**src/rtl/regfile_debug_port.sv**
```systemverilog
// ---------------------------------------------------------------------------
// regfile_debug_port
//
// Debug initiator for a small register file. A command selects dump or load
// and a contiguous, wrapping range of register addresses. Dump streams the
// registers out on a valid/ready byte interface; load writes registers from
// an incoming valid/ready byte stream. While busy is high an external mux
// hands this block the register-file ports.
//
// Ports:
//   clk, rst                     clock (rising edge), async active-high reset
//   cmd_valid/cmd_ready          command handshake (ready only when idle)
//   cmd_op                       0 = dump, 1 = load
//   cmd_start                    first register address
//   cmd_count                    register count; 0 or > NUM_REGS means all
//   rf_read_addr/rf_read_data    register-file read port (combinational data)
//   rf_write_en/addr/data        registered register-file write port
//   dout_valid/dout_data/ready   dump byte stream
//   din_valid/din_data/ready     load byte stream
//   busy                         high whenever a command is in progress
//   done                         one-cycle pulse when a command completes
// ---------------------------------------------------------------------------
module regfile_debug_port #(
  parameter int NUM_REGS = 8,
  parameter int ADDR_W   = 3,
  parameter int DATA_W   = 8
) (
  input  logic              clk,
  input  logic              rst,
  input  logic              cmd_valid,
  output logic              cmd_ready,
  input  logic              cmd_op,
  input  logic [ADDR_W-1:0] cmd_start,
  input  logic [ADDR_W:0]   cmd_count,
  output logic [ADDR_W-1:0] rf_read_addr,
  input  logic [DATA_W-1:0] rf_read_data,
  output logic              rf_write_en,
  output logic [ADDR_W-1:0] rf_write_addr,
  output logic [DATA_W-1:0] rf_write_data,
  output logic              dout_valid,
  output logic [DATA_W-1:0] dout_data,
  input  logic              dout_ready,
  input  logic              din_valid,
  input  logic [DATA_W-1:0] din_data,
  output logic              din_ready,
  output logic              busy,
  output logic              done
);

  typedef enum logic [2:0] {
    S_IDLE      = 3'd0,
    S_DUMP_RD   = 3'd1,
    S_DUMP_WAIT = 3'd2,
    S_LOAD      = 3'd3,
    S_DONE      = 3'd4
  } state_t;

  localparam logic [ADDR_W:0]   L_FULL    = (ADDR_W+1)'(NUM_REGS);
  localparam logic [ADDR_W:0]   L_REM_ONE = (ADDR_W+1)'(1);
  localparam logic [ADDR_W-1:0] L_PTR_ONE = ADDR_W'(1);

  // A zero or oversized count means "sweep the whole file once".
  function automatic logic [ADDR_W:0] norm_count(input logic [ADDR_W:0] c);
    logic [ADDR_W:0] res;
    if ((c == '0) || (c > L_FULL)) begin
      res = L_FULL;
    end else begin
      res = c;
    end
    return res;
  endfunction

  state_t              r_state;
  state_t              w_state_nxt;
  logic [ADDR_W-1:0]   r_ptr;
  logic [ADDR_W-1:0]   w_ptr_nxt;
  logic [ADDR_W:0]     r_rem;
  logic [ADDR_W:0]     w_rem_nxt;
  logic                r_dout_valid;
  logic                w_dout_valid_nxt;
  logic [DATA_W-1:0]   r_dout_data;
  logic [DATA_W-1:0]   w_dout_data_nxt;
  logic                r_wr_en;
  logic                w_wr_en_nxt;
  logic [ADDR_W-1:0]   r_wr_addr;
  logic [ADDR_W-1:0]   w_wr_addr_nxt;
  logic [DATA_W-1:0]   r_wr_data;
  logic [DATA_W-1:0]   w_wr_data_nxt;

  // State and datapath registers; reset aborts any command in flight,
  // dropping a pending write strobe and any unacknowledged dump byte.
  always_ff @(posedge clk or posedge rst) begin
    if (rst) begin
      r_state      <= S_IDLE;
      r_ptr        <= '0;
      r_rem        <= '0;
      r_dout_valid <= 1'b0;
      r_dout_data  <= '0;
      r_wr_en      <= 1'b0;
      r_wr_addr    <= '0;
      r_wr_data    <= '0;
    end else begin
      r_state      <= w_state_nxt;
      r_ptr        <= w_ptr_nxt;
      r_rem        <= w_rem_nxt;
      r_dout_valid <= w_dout_valid_nxt;
      r_dout_data  <= w_dout_data_nxt;
      r_wr_en      <= w_wr_en_nxt;
      r_wr_addr    <= w_wr_addr_nxt;
      r_wr_data    <= w_wr_data_nxt;
    end
  end

  // Next-state and next-datapath logic for the command sequencer.
  always_comb begin
    w_state_nxt      = r_state;
    w_ptr_nxt        = r_ptr;
    w_rem_nxt        = r_rem;
    w_dout_valid_nxt = r_dout_valid;
    w_dout_data_nxt  = r_dout_data;
    w_wr_en_nxt      = 1'b0;
    w_wr_addr_nxt    = r_wr_addr;
    w_wr_data_nxt    = r_wr_data;
    case (r_state)
      S_IDLE: begin
        if (cmd_valid) begin
          w_ptr_nxt   = cmd_start;
          w_rem_nxt   = norm_count(cmd_count);
          w_state_nxt = cmd_op ? S_LOAD : S_DUMP_RD;
        end else begin
          w_state_nxt = S_IDLE;
        end
      end
      S_DUMP_RD: begin
        // Read data is combinational from rf_read_addr (= r_ptr).
        w_dout_data_nxt  = rf_read_data;
        w_dout_valid_nxt = 1'b1;
        w_state_nxt      = S_DUMP_WAIT;
      end
      S_DUMP_WAIT: begin
        if (dout_ready) begin
          w_dout_valid_nxt = 1'b0;
          w_ptr_nxt        = r_ptr + L_PTR_ONE;
          w_rem_nxt        = r_rem - L_REM_ONE;
          w_state_nxt      = (r_rem == L_REM_ONE) ? S_DONE : S_DUMP_RD;
        end else begin
          w_state_nxt = S_DUMP_WAIT;
        end
      end
      S_LOAD: begin
        if (din_valid) begin
          w_wr_en_nxt   = 1'b1;
          w_wr_addr_nxt = r_ptr;
          w_wr_data_nxt = din_data;
          w_ptr_nxt     = r_ptr + L_PTR_ONE;
          w_rem_nxt     = r_rem - L_REM_ONE;
          w_state_nxt   = (r_rem == L_REM_ONE) ? S_DONE : S_LOAD;
        end else begin
          w_state_nxt = S_LOAD;
        end
      end
      S_DONE: begin
        w_state_nxt = S_IDLE;
      end
      default: begin
        w_state_nxt      = S_IDLE;
        w_dout_valid_nxt = 1'b0;
      end
    endcase
  end

  // Status and handshake outputs are decoded straight from the state
  // register so that they fall together with reset.
  assign cmd_ready     = (r_state == S_IDLE);
  assign busy          = (r_state != S_IDLE);
  assign done          = (r_state == S_DONE);
  assign din_ready     = (r_state == S_LOAD);
  assign rf_read_addr  = r_ptr;
  assign dout_valid    = r_dout_valid;
  assign dout_data     = r_dout_data;
  assign rf_write_en   = r_wr_en;
  assign rf_write_addr = r_wr_addr;
  assign rf_write_data = r_wr_data;

endmodule

```
**config.mk**
```make
export PLATFORM = ihp-sg13g2
export DESIGN_NAME = regfile_debug_port
export DESIGN_NICKNAME = d
export VERILOG_FILES = /design/src/rtl/regfile_debug_port.sv
export SDC_FILE = /design/constraint.sdc
export NUM_CORES = 1
export LEC_CHECK = 0
export BUFFER_PORTS_ARGS = -buffer_cell sg13g2_buf_1
export CORE_MARGIN = 20
export CORE_UTILIZATION = 35
export DETAILED_ROUTE_END_ITERATION = 8
export PLACE_DENSITY = 0.68
export SLEW_MARGIN = 20
export SYNTH_ARGS = -nofsm -noshare
export SYNTH_HDL_FRONTEND = slang
export SYNTH_SLANG_ARGS = --single-unit
```
**constraint.sdc**
```tcl
create_clock -name clk -period 1 [get_ports clk]
set_clock_uncertainty 0.05 [all_clocks]
set_input_delay 0.1 -clock clk [delete_from_list [all_inputs] [get_ports clk]]
set_output_delay 0.1 -clock clk [all_outputs]
set_load 0.005 [all_outputs]
```
# == Word level (Yosys, flattened, before mapping) ==
# Index checks and enable logic that the tools add are counted.
# totals
latchBits,0
mem_count,0
rom_bits,0
ramBits,0
output_inout_bits,28
elab_cells,49
input_bits,29
ff_bits,31
# classes
n_mux,20
shift,0
eq_ne,8
add_sub_neg,2
n_mul,0
n_div,0
bitwise_logic,1
reduce_logical,9
order_cmp,1
# op_table
op,n
$mux 3,7
$mux 4,4
$pmux 3 s4,1
$pmux 4 s3,1
$pmux 3 s3,1
$eq 3x2->1 const B,2
$ne 2x2->1 const B,3
$reduce_bool 3->1,2
$eq 4x1->1 const B,1
$gt 4x4->1 const B,1
$logic_not 4->1,1
$mux 2,2
$reduce_and 2->1,2
$reduce_and 4->1,1
$sub 4x1->4 const B,1
$add 3x1->3 const B,1
$eq 3x1->1 const B,1
$eq 3x3->1 const B,1
$logic_not 3->1,1
$mux 1,3
$pmux 1 s3,1
$reduce_or 3->1,1
$logic_or 1x1->1,1
$not 1->1,1

# == Depth between registers and ports, before layout ==
# Gate-level depths: netlist (run 1).
# depth
word_depth,5
mapped_depth,6
depth_no_buf,4

# == Least setup slack after synthesis (run 1) ==
# OpenSTA, ideal clock, no wires.
# synth_timing
path_kind,register to register
from,register r_state[1]
to,register r_ptr[0] (netlist: rf_read_addr[0])
setup_slack_ps,20
stages_incl_launch_ff,7
arrival_ps,803
required_ps,823
path_buffers,2
setup_ps,127
cell_sequence,dfrbpq_1 > buf_16 > mux2_1 > mux2_2 > buf_8 > and3_1 > o21ai_1
# synth_between
elab_chain_len,3
elab_cells_between_ends,9
# synth_lines
item,line,source
from (decl),73,state_t r_state;
from (signal assigned),103,r_state <= w_state_nxt;
$eq 3x2->1 or $logic_not 3->1 (tied branches),124,case (r_state)
$ne 2x2->1 (no line) or $reduce_bool 3->1 (tied branches),--,
$reduce_and 4->1 (no line),--,
to (signal assigned),104,r_ptr <= w_ptr_nxt;
to (decl),75,logic [ADDR_W-1:0] r_ptr;
# Parallel ways exist; a longest one is shown, timed or not.
# A chain may end at the register's enable or synchronous reset.

# == Worst setup path in the final report (run 1) ==
# Same ends and word-level chain as after synthesis.

==> summary.json, run 1 <==
{
  "grt_pass1_vias": {"value": 1273},
  "clock_latency": {"value": 0.21, "unit": "ns"},
  "syn_nets": {"value": 166},
  "clockBufferDepth": {"value": 2},
  "ys.warnings.count": {"value": 1},
  "path_class": {"value": "reg -> reg"},
  "syn_to_final_growth": {"value": 24.8, "unit": "%"},
  "leakage": {"value": 0.262, "unit": "uW"},
  "h-tree-depth": {"value": 3},
  "antennaDiodeCount": {"value": 0},
  "route.detailed.vias_per_inst": {"value": 5.53},
  "use_metal2": {"value": 10.6, "unit": "%"},
  "max_slew_margin": {"value": 90.2, "unit": "%"},
  "place.detailed.hpwl": {"value": 4.33, "unit": "mm"},
  "globalRoutemetal3Util": {"value": 8.01, "unit": "%"},
  "critical_path_data_arrival_time": {"value": 1.01, "unit": "ns"},
  "track_usage": {"value": 4.58, "unit": "%"},
  "setup_repair_after_global_routing_missed_its_margin": {"value": "true"},
  "hp_class": {"value": "in -> reg"},
  "die_y": {"value": 129, "unit": "um"},
  "num_tap_cells": {"value": 0},
  "vdd_ir_drop_max": {"value": 8430, "unit": "uV"},
  "synth_cell_type_count": {"value": 26},
  "timing_max_transition_violations_final": {"value": 0},
  "grt_start_max_net_pins": {"value": 9},
  "power_dens_cells": {"value": 1480, "unit": "nW/um2"},
  "worst_max_slew_pin_slew": {"value": 0.246, "unit": "ns"},
  "synth.avg_cell_area": {"value": 20.0, "unit": "um2"},
  "busiest_layer": {"value": "Metal2"},
  "p_int": {"value": 3800, "unit": "uW"},
  "syn_area": {"value": 2740, "unit": "um2"},
  "ys_seq_elements": {"value": 31},
  "max_cap_violations": {"value": 0},
  "switching_share": {"value": 25.0, "unit": "%"},
  "finalWeightedCongestion": {"value": 0.500},
  "initial_antenna_violation_count": {"value": 0},
  "final_cell_mix": {"value": "73 x buf_1, 29 x dfrbpq_1, 20 x mux2_1"},
  "num-nets-final": {"value": 252},
  "ratio_of_cells_with_drive_above_1_in_the_final_layout": {"value": 11.7, "unit": "%"},
  "post_synth_inst_count": {"value": 137},
  "cts_made_buffers": {"value": 9},
  "max_fanout_violation_count": {"value": 0},
  "boundaryPins": {"value": 57},
  "grt_overflow_total": {"value": 0},
  "timing.final.crit_share": {"value": 96.6, "unit": "%"},
  "clk_pin_slew": {"value": 0.04, "unit": "ns"},
  "cp_num_buf_inv": {"value": 1},
  "clockPowerShare": {"value": 11.9, "unit": "%"},
  "final-setup-viol-count": {"value": 0},
  "clock_sinks": {"value": 31},
  "crit_path_cell_trace": {"value": "mux2_1, mux2_2, buf_1, and3_1, o21ai_1"},
  "min_clock_period_post_route": {"value": 0.966, "unit": "ns"},
  "timing.critical_path.fanout_max": {"value": 6},
  "route.vias.total": {"value": 1227},
  "ant_nets": {"value": 0},
  "initial_core_util": {"value": 37.3, "unit": "%"},
  "synth.yosys.seq_area_share": {"value": 55.4, "unit": "%"},
  "finalHoldViolCount": {"value": 0},
  "finalWirelength": {"value": 5.42, "unit": "mm"},
  "groute.layer.metal4.usage": {"value": 0, "unit": "%"},
  "dieWidth": {"value": 129, "unit": "um"},
  "cp_data_required_time": {"value": 1.04, "unit": "ns"},
  "cpLargestDelayFamily": {"value": "multiplexers"},
  "worst_setup_path_startpoint": {"value": "r_state[1]"},
  "holdWs": {"value": 0.0198, "unit": "ns"},
  "number_of_iterations_in_the_first_detailed_routing_pass": {"value": 4},
  "routed_wire_length_per_instance": {"value": 24.4, "unit": "um"},
  "hp-start": {"value": "cmd_valid"},
  "run_status": {"value": "finished clean"},
  "first_pass_grt_wire_length": {"value": 8.11, "unit": "mm"},
  "core.rowCount": {"value": 22},
  "drt_drc_violations_left": {"value": 0},
  "worstSetupEndpointType": {"value": "register"},
  "total_die_area": {"value": 16500, "unit": "um2"},
  "switching_power": {"value": 1270, "unit": "uW"},
  "regToRegStartpoint": {"value": "r_state[1]"},
  "timing.fmax": {"value": 1040, "unit": "MHz"},
  "detailedRoute.firstIterationViolations": {"value": 50},
  "seq_power_share": {"value": 54.0, "unit": "%"},
  "core": {"value": 7340, "unit": "um2"},
  "critical_path.slowest_cell": {"value": "dfrbpq_2"},
  "power": {"value": 5070, "unit": "uW"},
  "cts_root_buffer": {"value": "buf_4"},
  "tritoncts": {"value": "done"},
  "max_stage_delay": {"value": 0.21, "unit": "ns"},
  "port_buffers": {"value": 56},
  "worst_setup_path_start_kind": {"value": "register"},
  "final_common_cell": {"value": "buf_1"},
  "share_of_total_power_in_combinational_logic": {"value": 34.1, "unit": "%"}
}
-- through the flow --
step	worst slack, ns	TNS, ns	util (%)	cell area [um2]	std cells
3_5_place_dp	-0.0426	-0.161	43.4	3190	205
4_1_cts	0.00350	0	45.4	3340	215
6_report	0.0338	0	46.6	3420	222
2_1_floorplan	0.0204	0	-	2740	137
3_3_place_gp	0.0270	0	43.4	3190	205
5_1_grt	-0.0338	-0.181	46.6	3420	222
-- routing by layer --
layer   share of wire [%]  wire, um
Metal5                  0         0
Metal4               0.41        22
Metal3                 50      2710
Metal2                 50      2690
-- cell type report --
| class | instances | area (um2) |
|---|---|---|
| multi-input combinational | 88 | 1030 |
| clock buffer | 9 | 131 |
| sequential | 31 | 1520 |
| clock inverter | 1 | 5.44 |
| timing repair buffer | 81 | 671 |
| fill | 446 | 3920 |
| inverter | 12 | 65.3 |
-- path summary, 6_finish.rpt --
path | endpoint | slack [ns] | cells after the start
max | rf_read_addr[0] | 0.03 | 5
min | r_state[0] | 0.02 | 3
max reg2reg | rf_read_addr[0] | 0.03 | 5
min reg2reg | r_rem[3] | 0.26 | 2
max in group asynchronous | rf_read_addr[1] | 0.41 | 3
min in group asynchronous | rf_write_data[3] | 0.17 | 2
-- worst register-to-register path, stage by stage (launching register included) --
cell	delay, ns
dfrbpq_2	0.21
mux2_1	0.17
mux2_2	0.18
buf_1	0.09
and3_1	0.08
o21ai_1	0.07
-- flip-flops by register name (all words and copies together) (netlist names) --
signal,cells
r_rem,4
dout_valid,1
rf_write_data,8
dout_data,8
rf_write_addr,3
rf_write_en,1
r_state,3
rf_read_addr,3
-- synthesized netlist by cell type, drive strengths merged --
| master | count | area share (%) |
|---|---|---|
| nand3 | 10 | 3.3 |
| nand2 | 9 | 2.4 |
| buf | 6 | 5.1 |
| a221oi | 1 | 0.53 |
| dfrbpq | 31 | 55 |
| a21oi | 1 | 0.33 |
| nor3 | 5 | 1.9 |
| mux2 | 21 | 14 |
| a22oi | 8 | 3.2 |
| nor2 | 6 | 1.7 |
| and2 | 4 | 1.3 |
| inv | 12 | 2.4 |
| nand2b | 7 | 2.5 |
| a21o | 1 | 0.46 |
| nand4 | 4 | 1.6 |
| nor2b | 2 | 0.79 |
| and3 | 1 | 0.46 |
| o21ai | 8 | 2.6 |
-- repair_timing --
action / CTS / global route
hold buffers: 0 / 0
endpoints found under the setup margin: 10 / 24
resized for setup: 4 / 8
setup buffers: 0 / 7
pin swaps: 0 / 3
-- cells by family (layout without fill, tap and decap cells) --
group	count (synthesis)	in the layout	synth area share (%)
AND/OR/NAND/NOR	48	48	16.0
flip-flops	31	31	55.4
multiplexers	21	21	14.0
AO/OA/AOI/OAI	19	19	7.14
buffers and inverters	18	103	7.48
-- power by group through the flow --
stage	sequential [uW]	combinational, uW	clock (uW)
after floorplan	2720	1100	0
after global placement	2740	1600	0
after detailed placement	2760	1610	0
after CTS	2750	1630	622
after global routing	2800	1910	667
final	2740	1730	604
No activity file was read; power rests on OpenSTA's default activity.
==> run 2, diff against run 1 <==
--- a/config.mk
+++ b/config.mk
@@ -6,11 +6,11 @@
 export NUM_CORES = 1
 export LEC_CHECK = 0
 export BUFFER_PORTS_ARGS = -buffer_cell sg13g2_buf_1
+export CORE_ASPECT_RATIO = 1.2
 export CORE_MARGIN = 20
 export CORE_UTILIZATION = 35
 export DETAILED_ROUTE_END_ITERATION = 8
 export PLACE_DENSITY = 0.68
-export SLEW_MARGIN = 20
 export SYNTH_ARGS = -nofsm -noshare
 export SYNTH_HDL_FRONTEND = slang
 export SYNTH_SLANG_ARGS = --single-unit
==> run 2 against run 1 <==
  * Clock-buffer cell count did not move
  * Register-to-register slack is essentially flat
  * Final cell count is 0.45% lower
  * Fmax barely moved
  * Non-clock buffer count fell by 1
  * Wire length increased by 1.7%
  * Via count fell by 0.57%
  * Final area decreased by 1.2%
==> summary.json, run 2 (synthesis gave the netlist of run 1 again) <==
{
  "clock_latency": {"value": 0.21, "unit": "ns"},
  "leakage": {"value": 0.257, "unit": "uW"},
  "first_pass_grt_wire_length": {"value": 8.34, "unit": "mm"},
  "initial_core_util": {"value": 37.7, "unit": "%"},
  "route.detailed.vias_per_inst": {"value": 5.52},
  "finalHoldViolCount": {"value": 0},
  "max_stage_delay": {"value": 0.23, "unit": "ns"},
  "finish.utilization": {"value": 46.5, "unit": "%"},
  "power_dens_cells": {"value": 1480, "unit": "nW/um2"},
  "worst_setup_path_start_kind": {"value": "register"},
  "boundaryPins": {"value": 57},
  "final-setup-viol-count": {"value": 0},
  "multiInputGateArea": {"value": 1030, "unit": "um2"},
  "final_cell_mix": {"value": "70 x buf_1, 28 x dfrbpq_1, 20 x mux2_1"},
  "total_die_area": {"value": 16500, "unit": "um2"},
  "ant_nets": {"value": 0},
  "timing.fmax": {"value": 1030, "unit": "MHz"},
  "initial_antenna_violation_count": {"value": 0},
  "max_fanout_violation_count": {"value": 0},
  "dieWidth": {"value": 121, "unit": "um"},
  "finalWirelength": {"value": 5.52, "unit": "mm"},
  "place.detailed.hpwl": {"value": 4.51, "unit": "mm"},
  "power": {"value": 4990, "unit": "uW"},
  "worst_max_slew_pin_slew": {"value": 0.215, "unit": "ns"},
  "syn_to_final_growth": {"value": 23.3, "unit": "%"},
  "antennaDiodeCount": {"value": 0},
  "r2r_slack": {"value": 0.03, "unit": "ns"},
  "track_usage": {"value": 4.73, "unit": "%"},
  "grt_pass1_vias": {"value": 1224},
  "vdd_ir_drop_max": {"value": 12700, "unit": "uV"},
  "crit_path_cell_trace": {"value": "mux2_1, mux2_2, and2_2, a22oi_1"},
  "worstSetupEndpointType": {"value": "register"},
  "final_common_cell": {"value": "buf_1"},
  "clockPowerShare": {"value": 12.1, "unit": "%"},
  "share_of_total_power_in_combinational_logic": {"value": 33.0, "unit": "%"},
  "port_buffers": {"value": 56},
  "critical_path_data_arrival_time": {"value": 1.00, "unit": "ns"},
  "switching_share": {"value": 25.2, "unit": "%"},
  "cts_root_buffer": {"value": "buf_4"},
  "clockBufferDepth": {"value": 2},
  "seq_power_share": {"value": 54.9, "unit": "%"},
  "grt_overflow_total": {"value": 0},
  "die_y": {"value": 137, "unit": "um"},
  "path_class": {"value": "reg -> reg"},
  "p_int": {"value": 3730, "unit": "uW"},
  "detailedRoute.firstIterationViolations": {"value": 68},
  "critical_path.slowest_cell": {"value": "dfrbpq_2"},
  "route.vias.total": {"value": 1220},
  "number_of_iterations_in_the_first_detailed_routing_pass": {"value": 4},
  "holdWs": {"value": 0.0178, "unit": "ns"},
  "timing_max_transition_violations_final": {"value": 0},
  "timing.critical_path.fanout_max": {"value": 7},
  "cts_made_buffers": {"value": 9},
  "cp_data_required_time": {"value": 1.03, "unit": "ns"},
  "min_clock_period_post_route": {"value": 0.966, "unit": "ns"},
  "setup_repair_after_global_routing_missed_its_margin": {"value": "true"},
  "ratio_of_cells_with_drive_above_1_in_the_final_layout": {"value": 13.6, "unit": "%"},
  "routed_wire_length_per_instance": {"value": 25.0, "unit": "um"},
  "metal3WireLength": {"value": 2.45, "unit": "mm"},
  "clk_pin_slew": {"value": 0.04, "unit": "ns"},
  "core": {"value": 7270, "unit": "um2"},
  "num_tap_cells": {"value": 0},
  "h-tree-depth": {"value": 3},
  "grt_start_max_net_pins": {"value": 9},
  "drt_drc_violations_left": {"value": 0},
  "num-nets-final": {"value": 251},
  "detailroute.wirelength.metal4": {"value": 49, "unit": "um"},
  "max_slew_margin": {"value": 91.4, "unit": "%"},
  "wl_metal2": {"value": 3.02, "unit": "mm"},
  "clock_sinks": {"value": 31},
  "core.rowCount": {"value": 24},
  "hp_class": {"value": "in -> reg"},
  "run_status": {"value": "finished clean"},
  "tritoncts": {"value": "done"},
  "seq_area": {"value": 1520, "unit": "um2"},
  "finalWeightedCongestion": {"value": 0.515},
  "max_cap_violations": {"value": 0},
  "timing.final.crit_share": {"value": 96.6, "unit": "%"},
  "switching_power": {"value": 1260, "unit": "uW"},
  "fillers": {"value": 452}
}
## run 2: changes by cell type in the layout (fill, tap and decap cells not counted), sizes merged
cell and change:
buf -1
## run 2: layout make-up
| class | instances | share of cell area (%) |
|---|---|---|
| clock inverters | 1 | 0.161 |
| flip-flops and latches | 31 | 45.1 |
| multi-input cells | 88 | 30.5 |
| inverters | 12 | 1.93 |
| repair buffers | 80 | 18.5 |
| clock buffers | 9 | 3.86 |
## run 2: routing by layer
metal,track usage [%],vias to the layer above,part of all wire [%]
Metal1,-,671,-
Metal2,11.9,538,55
Metal3,7.47,11,44
Metal4,0,0,0.89
Metal5,0,-,0
## run 2: final timing paths
path | startpoint | to | cells after the start
max in group asynchronous | rst | rf_write_data[2] | 3
setup reg to reg | r_state[1] | r_rem[1] | 4
setup / recovery | r_state[1] | r_rem[1] | 4
min in group asynchronous | rst | rf_write_data[0] | 2
hold / removal | cmd_op | r_state[1] | 3
hold reg to reg | r_rem[3] | r_rem[3] | 2
## run 2: through the flow
stage	setup WS [ns]	cells	TNS (ns)	instance area, um2
after floorplan	0.0204	137	0	2740
after CTS	0.00538	218	0	3330
after detailed placement	-0.0279	207	-0.0523	3170
after global placement	0.0227	207	0	3170
final	0.0337	221	0	3380
after global routing	-0.0125	221	-0.0465	3380
## run 2: power groups by stage
stage / Clock, uW / Sequential [uW] / Combinational [uW]
floorplan: 0 / 2720 / 1100
global placement: 0 / 2740 / 1570
detailed placement: 0 / 2750 / 1580
CTS: 625 / 2740 / 1610
global route: 674 / 2800 / 1830
finish: 605 / 2740 / 1640
## run 2: critical path: cells and delay by family, from the launching register on
kind / cells / cell delay [ns]
simple gates: 1 / 0.13
flops: 1 / 0.23
compound gates: 1 / 0.09
mux: 2 / 0.35
## run 2: repair_timing
item / in CTS / in global routing
hold buffers: 0 / 0
gates resized for setup: 4 / 10
setup endpoints to repair: 14 / 17
setup buffers: 1 / 3
pin swaps: 1 / 1
==> run 3, diff against run 2 <==
--- a/config.mk
+++ b/config.mk
@@ -8,9 +8,9 @@
 export BUFFER_PORTS_ARGS = -buffer_cell sg13g2_buf_1
 export CORE_ASPECT_RATIO = 1.2
 export CORE_MARGIN = 20
-export CORE_UTILIZATION = 35
+export CORE_UTILIZATION = 46
 export DETAILED_ROUTE_END_ITERATION = 8
-export PLACE_DENSITY = 0.68
+export PLACE_DENSITY = 0.85
 export SYNTH_ARGS = -nofsm -noshare
 export SYNTH_HDL_FRONTEND = slang
 export SYNTH_SLANG_ARGS = --single-unit
==> run 3 against run 2 <==
  * Register-to-register slack hardly changed
  * Critical path depth is 1 higher
  * Fmax is 1.3% lower
  * Final area is 0.38% higher
  * Worst setup slack worse by 0.013 ns
  * Sequential share of layout area is 0.17 points lower
  * Critical endpoint is now rf_read_addr[0]
  * Non-clock buffer count stayed put
  * Highest routed layer unchanged
  * Utilization is 15 points higher
  * Combinational power is 4% higher
  * Wire length is 0.27% higher
==> summary.json, run 3 (synthesis gave the netlist of run 1 again) <==
{
  "place.detailed.hpwl": {"value": 4.44, "unit": "mm"},
  "first_pass_grt_wire_length": {"value": 8.42, "unit": "mm"},
  "regToRegStartpoint": {"value": "r_state[1]"},
  "clk_pin_slew": {"value": 0.04, "unit": "ns"},
  "r2r_slack": {"value": 0.02, "unit": "ns"},
  "power_dens_cells": {"value": 1490, "unit": "nW/um2"},
  "crit_path_cell_trace": {"value": "mux2_1, mux2_2, buf_1, and3_1, o21ai_1"},
  "run_status": {"value": "finished clean"},
  "holdBufCountCts": {"value": 0},
  "path_class": {"value": "reg -> reg"},
  "critical_path.slowest_cell": {"value": "dfrbpq_2"},
  "setup_total_negative_slack": {"value": 0, "unit": "ns"},
  "seq_power_share": {"value": 54.3, "unit": "%"},
  "initial_antenna_violation_count": {"value": 0},
  "initial_core_util": {"value": 49.3, "unit": "%"},
  "finalHoldViolCount": {"value": 0},
  "finalWirelength": {"value": 5.53, "unit": "mm"},
  "antennaDiodeCount": {"value": 0},
  "tritoncts": {"value": "done"},
  "number_of_iterations_in_the_first_detailed_routing_pass": {"value": 4},
  "timing.critical_path.fanout_max": {"value": 6},
  "clockPowerShare": {"value": 11.7, "unit": "%"},
  "vdd_ir_drop_max": {"value": 14800, "unit": "uV"},
  "grt_overflow_total": {"value": 0},
  "clockBufferDepth": {"value": 2},
  "switching_share": {"value": 25.5, "unit": "%"},
  "hp-start": {"value": "rf_read_data[2]"},
  "h-tree-depth": {"value": 3},
  "route.detailed.vias_per_inst": {"value": 5.75},
  "syn_to_final_growth": {"value": 23.8, "unit": "%"},
  "finish.cell_count_without_fillers": {"value": 221},
  "port_buffers": {"value": 56},
  "die_y": {"value": 125, "unit": "um"},
  "timing.final.crit_share": {"value": 97.9, "unit": "%"},
  "finalWeightedCongestion": {"value": 0.554},
  "finish.utilization": {"value": 61.0, "unit": "%"},
  "num_tap_cells": {"value": 0},
  "timing_max_transition_violations_final": {"value": 0},
  "setup_repair_after_global_routing_missed_its_margin": {"value": "true"},
  "share_of_total_power_in_combinational_logic": {"value": 34.0, "unit": "%"},
  "cts_root_buffer": {"value": "buf_4"},
  "grt_pass1_vias": {"value": 1286},
  "num-nets-final": {"value": 251},
  "detailedRoute.firstIterationViolations": {"value": 64},
  "clock_latency": {"value": 0.21, "unit": "ns"},
  "worst_max_slew_pin_slew": {"value": 0.225, "unit": "ns"},
  "dieWidth": {"value": 110, "unit": "um"},
  "max_slew_margin": {"value": 91.0, "unit": "%"},
  "drt_drc_violations_left": {"value": 0},
  "ratio_of_cells_with_drive_above_1_in_the_final_layout": {"value": 13.1, "unit": "%"},
  "total_die_area": {"value": 13800, "unit": "um2"},
  "critical_path_data_arrival_time": {"value": 1.01, "unit": "ns"},
  "cts_made_buffers": {"value": 9},
  "switching_power": {"value": 1290, "unit": "uW"},
  "layout.cell_area.non_filler": {"value": 3390, "unit": "um2"},
  "boundaryPins": {"value": 57},
  "fillers": {"value": 290},
  "seq_area": {"value": 1520, "unit": "um2"},
  "worst_setup_path_startpoint": {"value": "r_state[1]"},
  "cp_num_buf_inv": {"value": 1},
  "place.detailed.instances": {"value": 207},
  "placement.cell_area": {"value": 3180, "unit": "um2"},
  "ant_nets": {"value": 0},
  "p_int": {"value": 3760, "unit": "uW"},
  "min_clock_period_post_route": {"value": 0.979, "unit": "ns"},
  "max_stage_delay": {"value": 0.22, "unit": "ns"},
  "track_usage": {"value": 5.60, "unit": "%"},
  "clock_sinks": {"value": 31},
  "final_common_cell": {"value": "buf_1"},
  "max_fanout_violation_count": {"value": 0},
  "worst_setup_path_start_kind": {"value": "register"},
  "cp_data_required_time": {"value": 1.03, "unit": "ns"},
  "multiInputGateArea": {"value": 1030, "unit": "um2"},
  "cpLargestDelayFamily": {"value": "multiplexers"},
  "routed_wire_length_per_instance": {"value": 25.0, "unit": "um"},
  "max_cap_violations": {"value": 0},
  "final_cell_mix": {"value": "71 x buf_1, 28 x dfrbpq_1, 20 x mux2_1"},
  "core": {"value": 5560, "unit": "um2"},
  "grt_start_max_net_pins": {"value": 9},
  "hp_class": {"value": "in -> reg"},
  "leakage": {"value": 0.156, "unit": "uW"},
  "worstSetupEndpointType": {"value": "register"},
  "timing.fmax": {"value": 1020, "unit": "MHz"},
  "final-setup-viol-count": {"value": 0},
  "route.vias.total": {"value": 1270},
  "core.rowCount": {"value": 21}
}
run 3: worst reg2reg max path: stages, from the launching register on:
cell and delay, ns:
dfrbpq_2 0.22, mux2_1 0.17, mux2_2 0.18, buf_1 0.08
and3_1 0.07, o21ai_1 0.07
run 3: path summary, 6_finish.rpt:
kind / end / cells after the start
setup / recovery: rf_read_addr[0] / 5
min in group asynchronous: rf_write_data[0] / 2
hold / removal: dout_data[2] / 2
max in group asynchronous: r_rem[3] / 3
setup reg to reg: rf_read_addr[0] / 5
hold reg to reg: r_rem[3] / 2
run 3: layer usage:
| metal | part of all wire [%] | up-vias | track usage, % | wire, um |
|---|---|---|---|---|
| Metal5 | 0 | - | 0 | 0 |
| Metal4 | 1.7 | 0 | 0 | 94 |
| Metal3 | 48 | 23 | 9.10 | 2650 |
| Metal2 | 50 | 573 | 13.9 | 2790 |
| Metal1 | - | 674 | - | - |
run 3: through the flow:
stage | setup WS, ns | total power [uW] | hold slack (ns)
6_report | 0.0207 | 5050 | 0.0311
5_1_grt | -0.0213 | 5330 | 0.0158
4_1_cts | 0.00854 | 5000 | 0.0265
3_5_place_dp | 0.00391 | 4370 | 0.243
3_3_place_gp | 0.0546 | 4310 | 0.237
2_1_floorplan | 0.0204 | 3820 | 0.146
run 3: layout make-up:
cell class	instances	share of cell area, %
inverters	12	1.93
multi-input cells	88	30.4
flip-flops and latches	31	44.9
repair buffers	80	18.8
clock inverters	1	0.160
clock buffers	9	3.85
run 3: repair_timing:
item,CTS,global route
endpoints found under the setup margin,9,12
hold endpoints to repair,0,0
pin swaps,0,3
resized for setup,5,9
setup buffers,0,4
run 3: power groups by stage:
stage | clock network, uW | logic, uW | registers (uW)
after floorplan | 0 | 1100 | 2720
after global placement | 0 | 1580 | 2730
after detailed placement | 0 | 1620 | 2750
after CTS | 604 | 1660 | 2740
after global routing | 650 | 1880 | 2800
final | 592 | 1710 | 2740
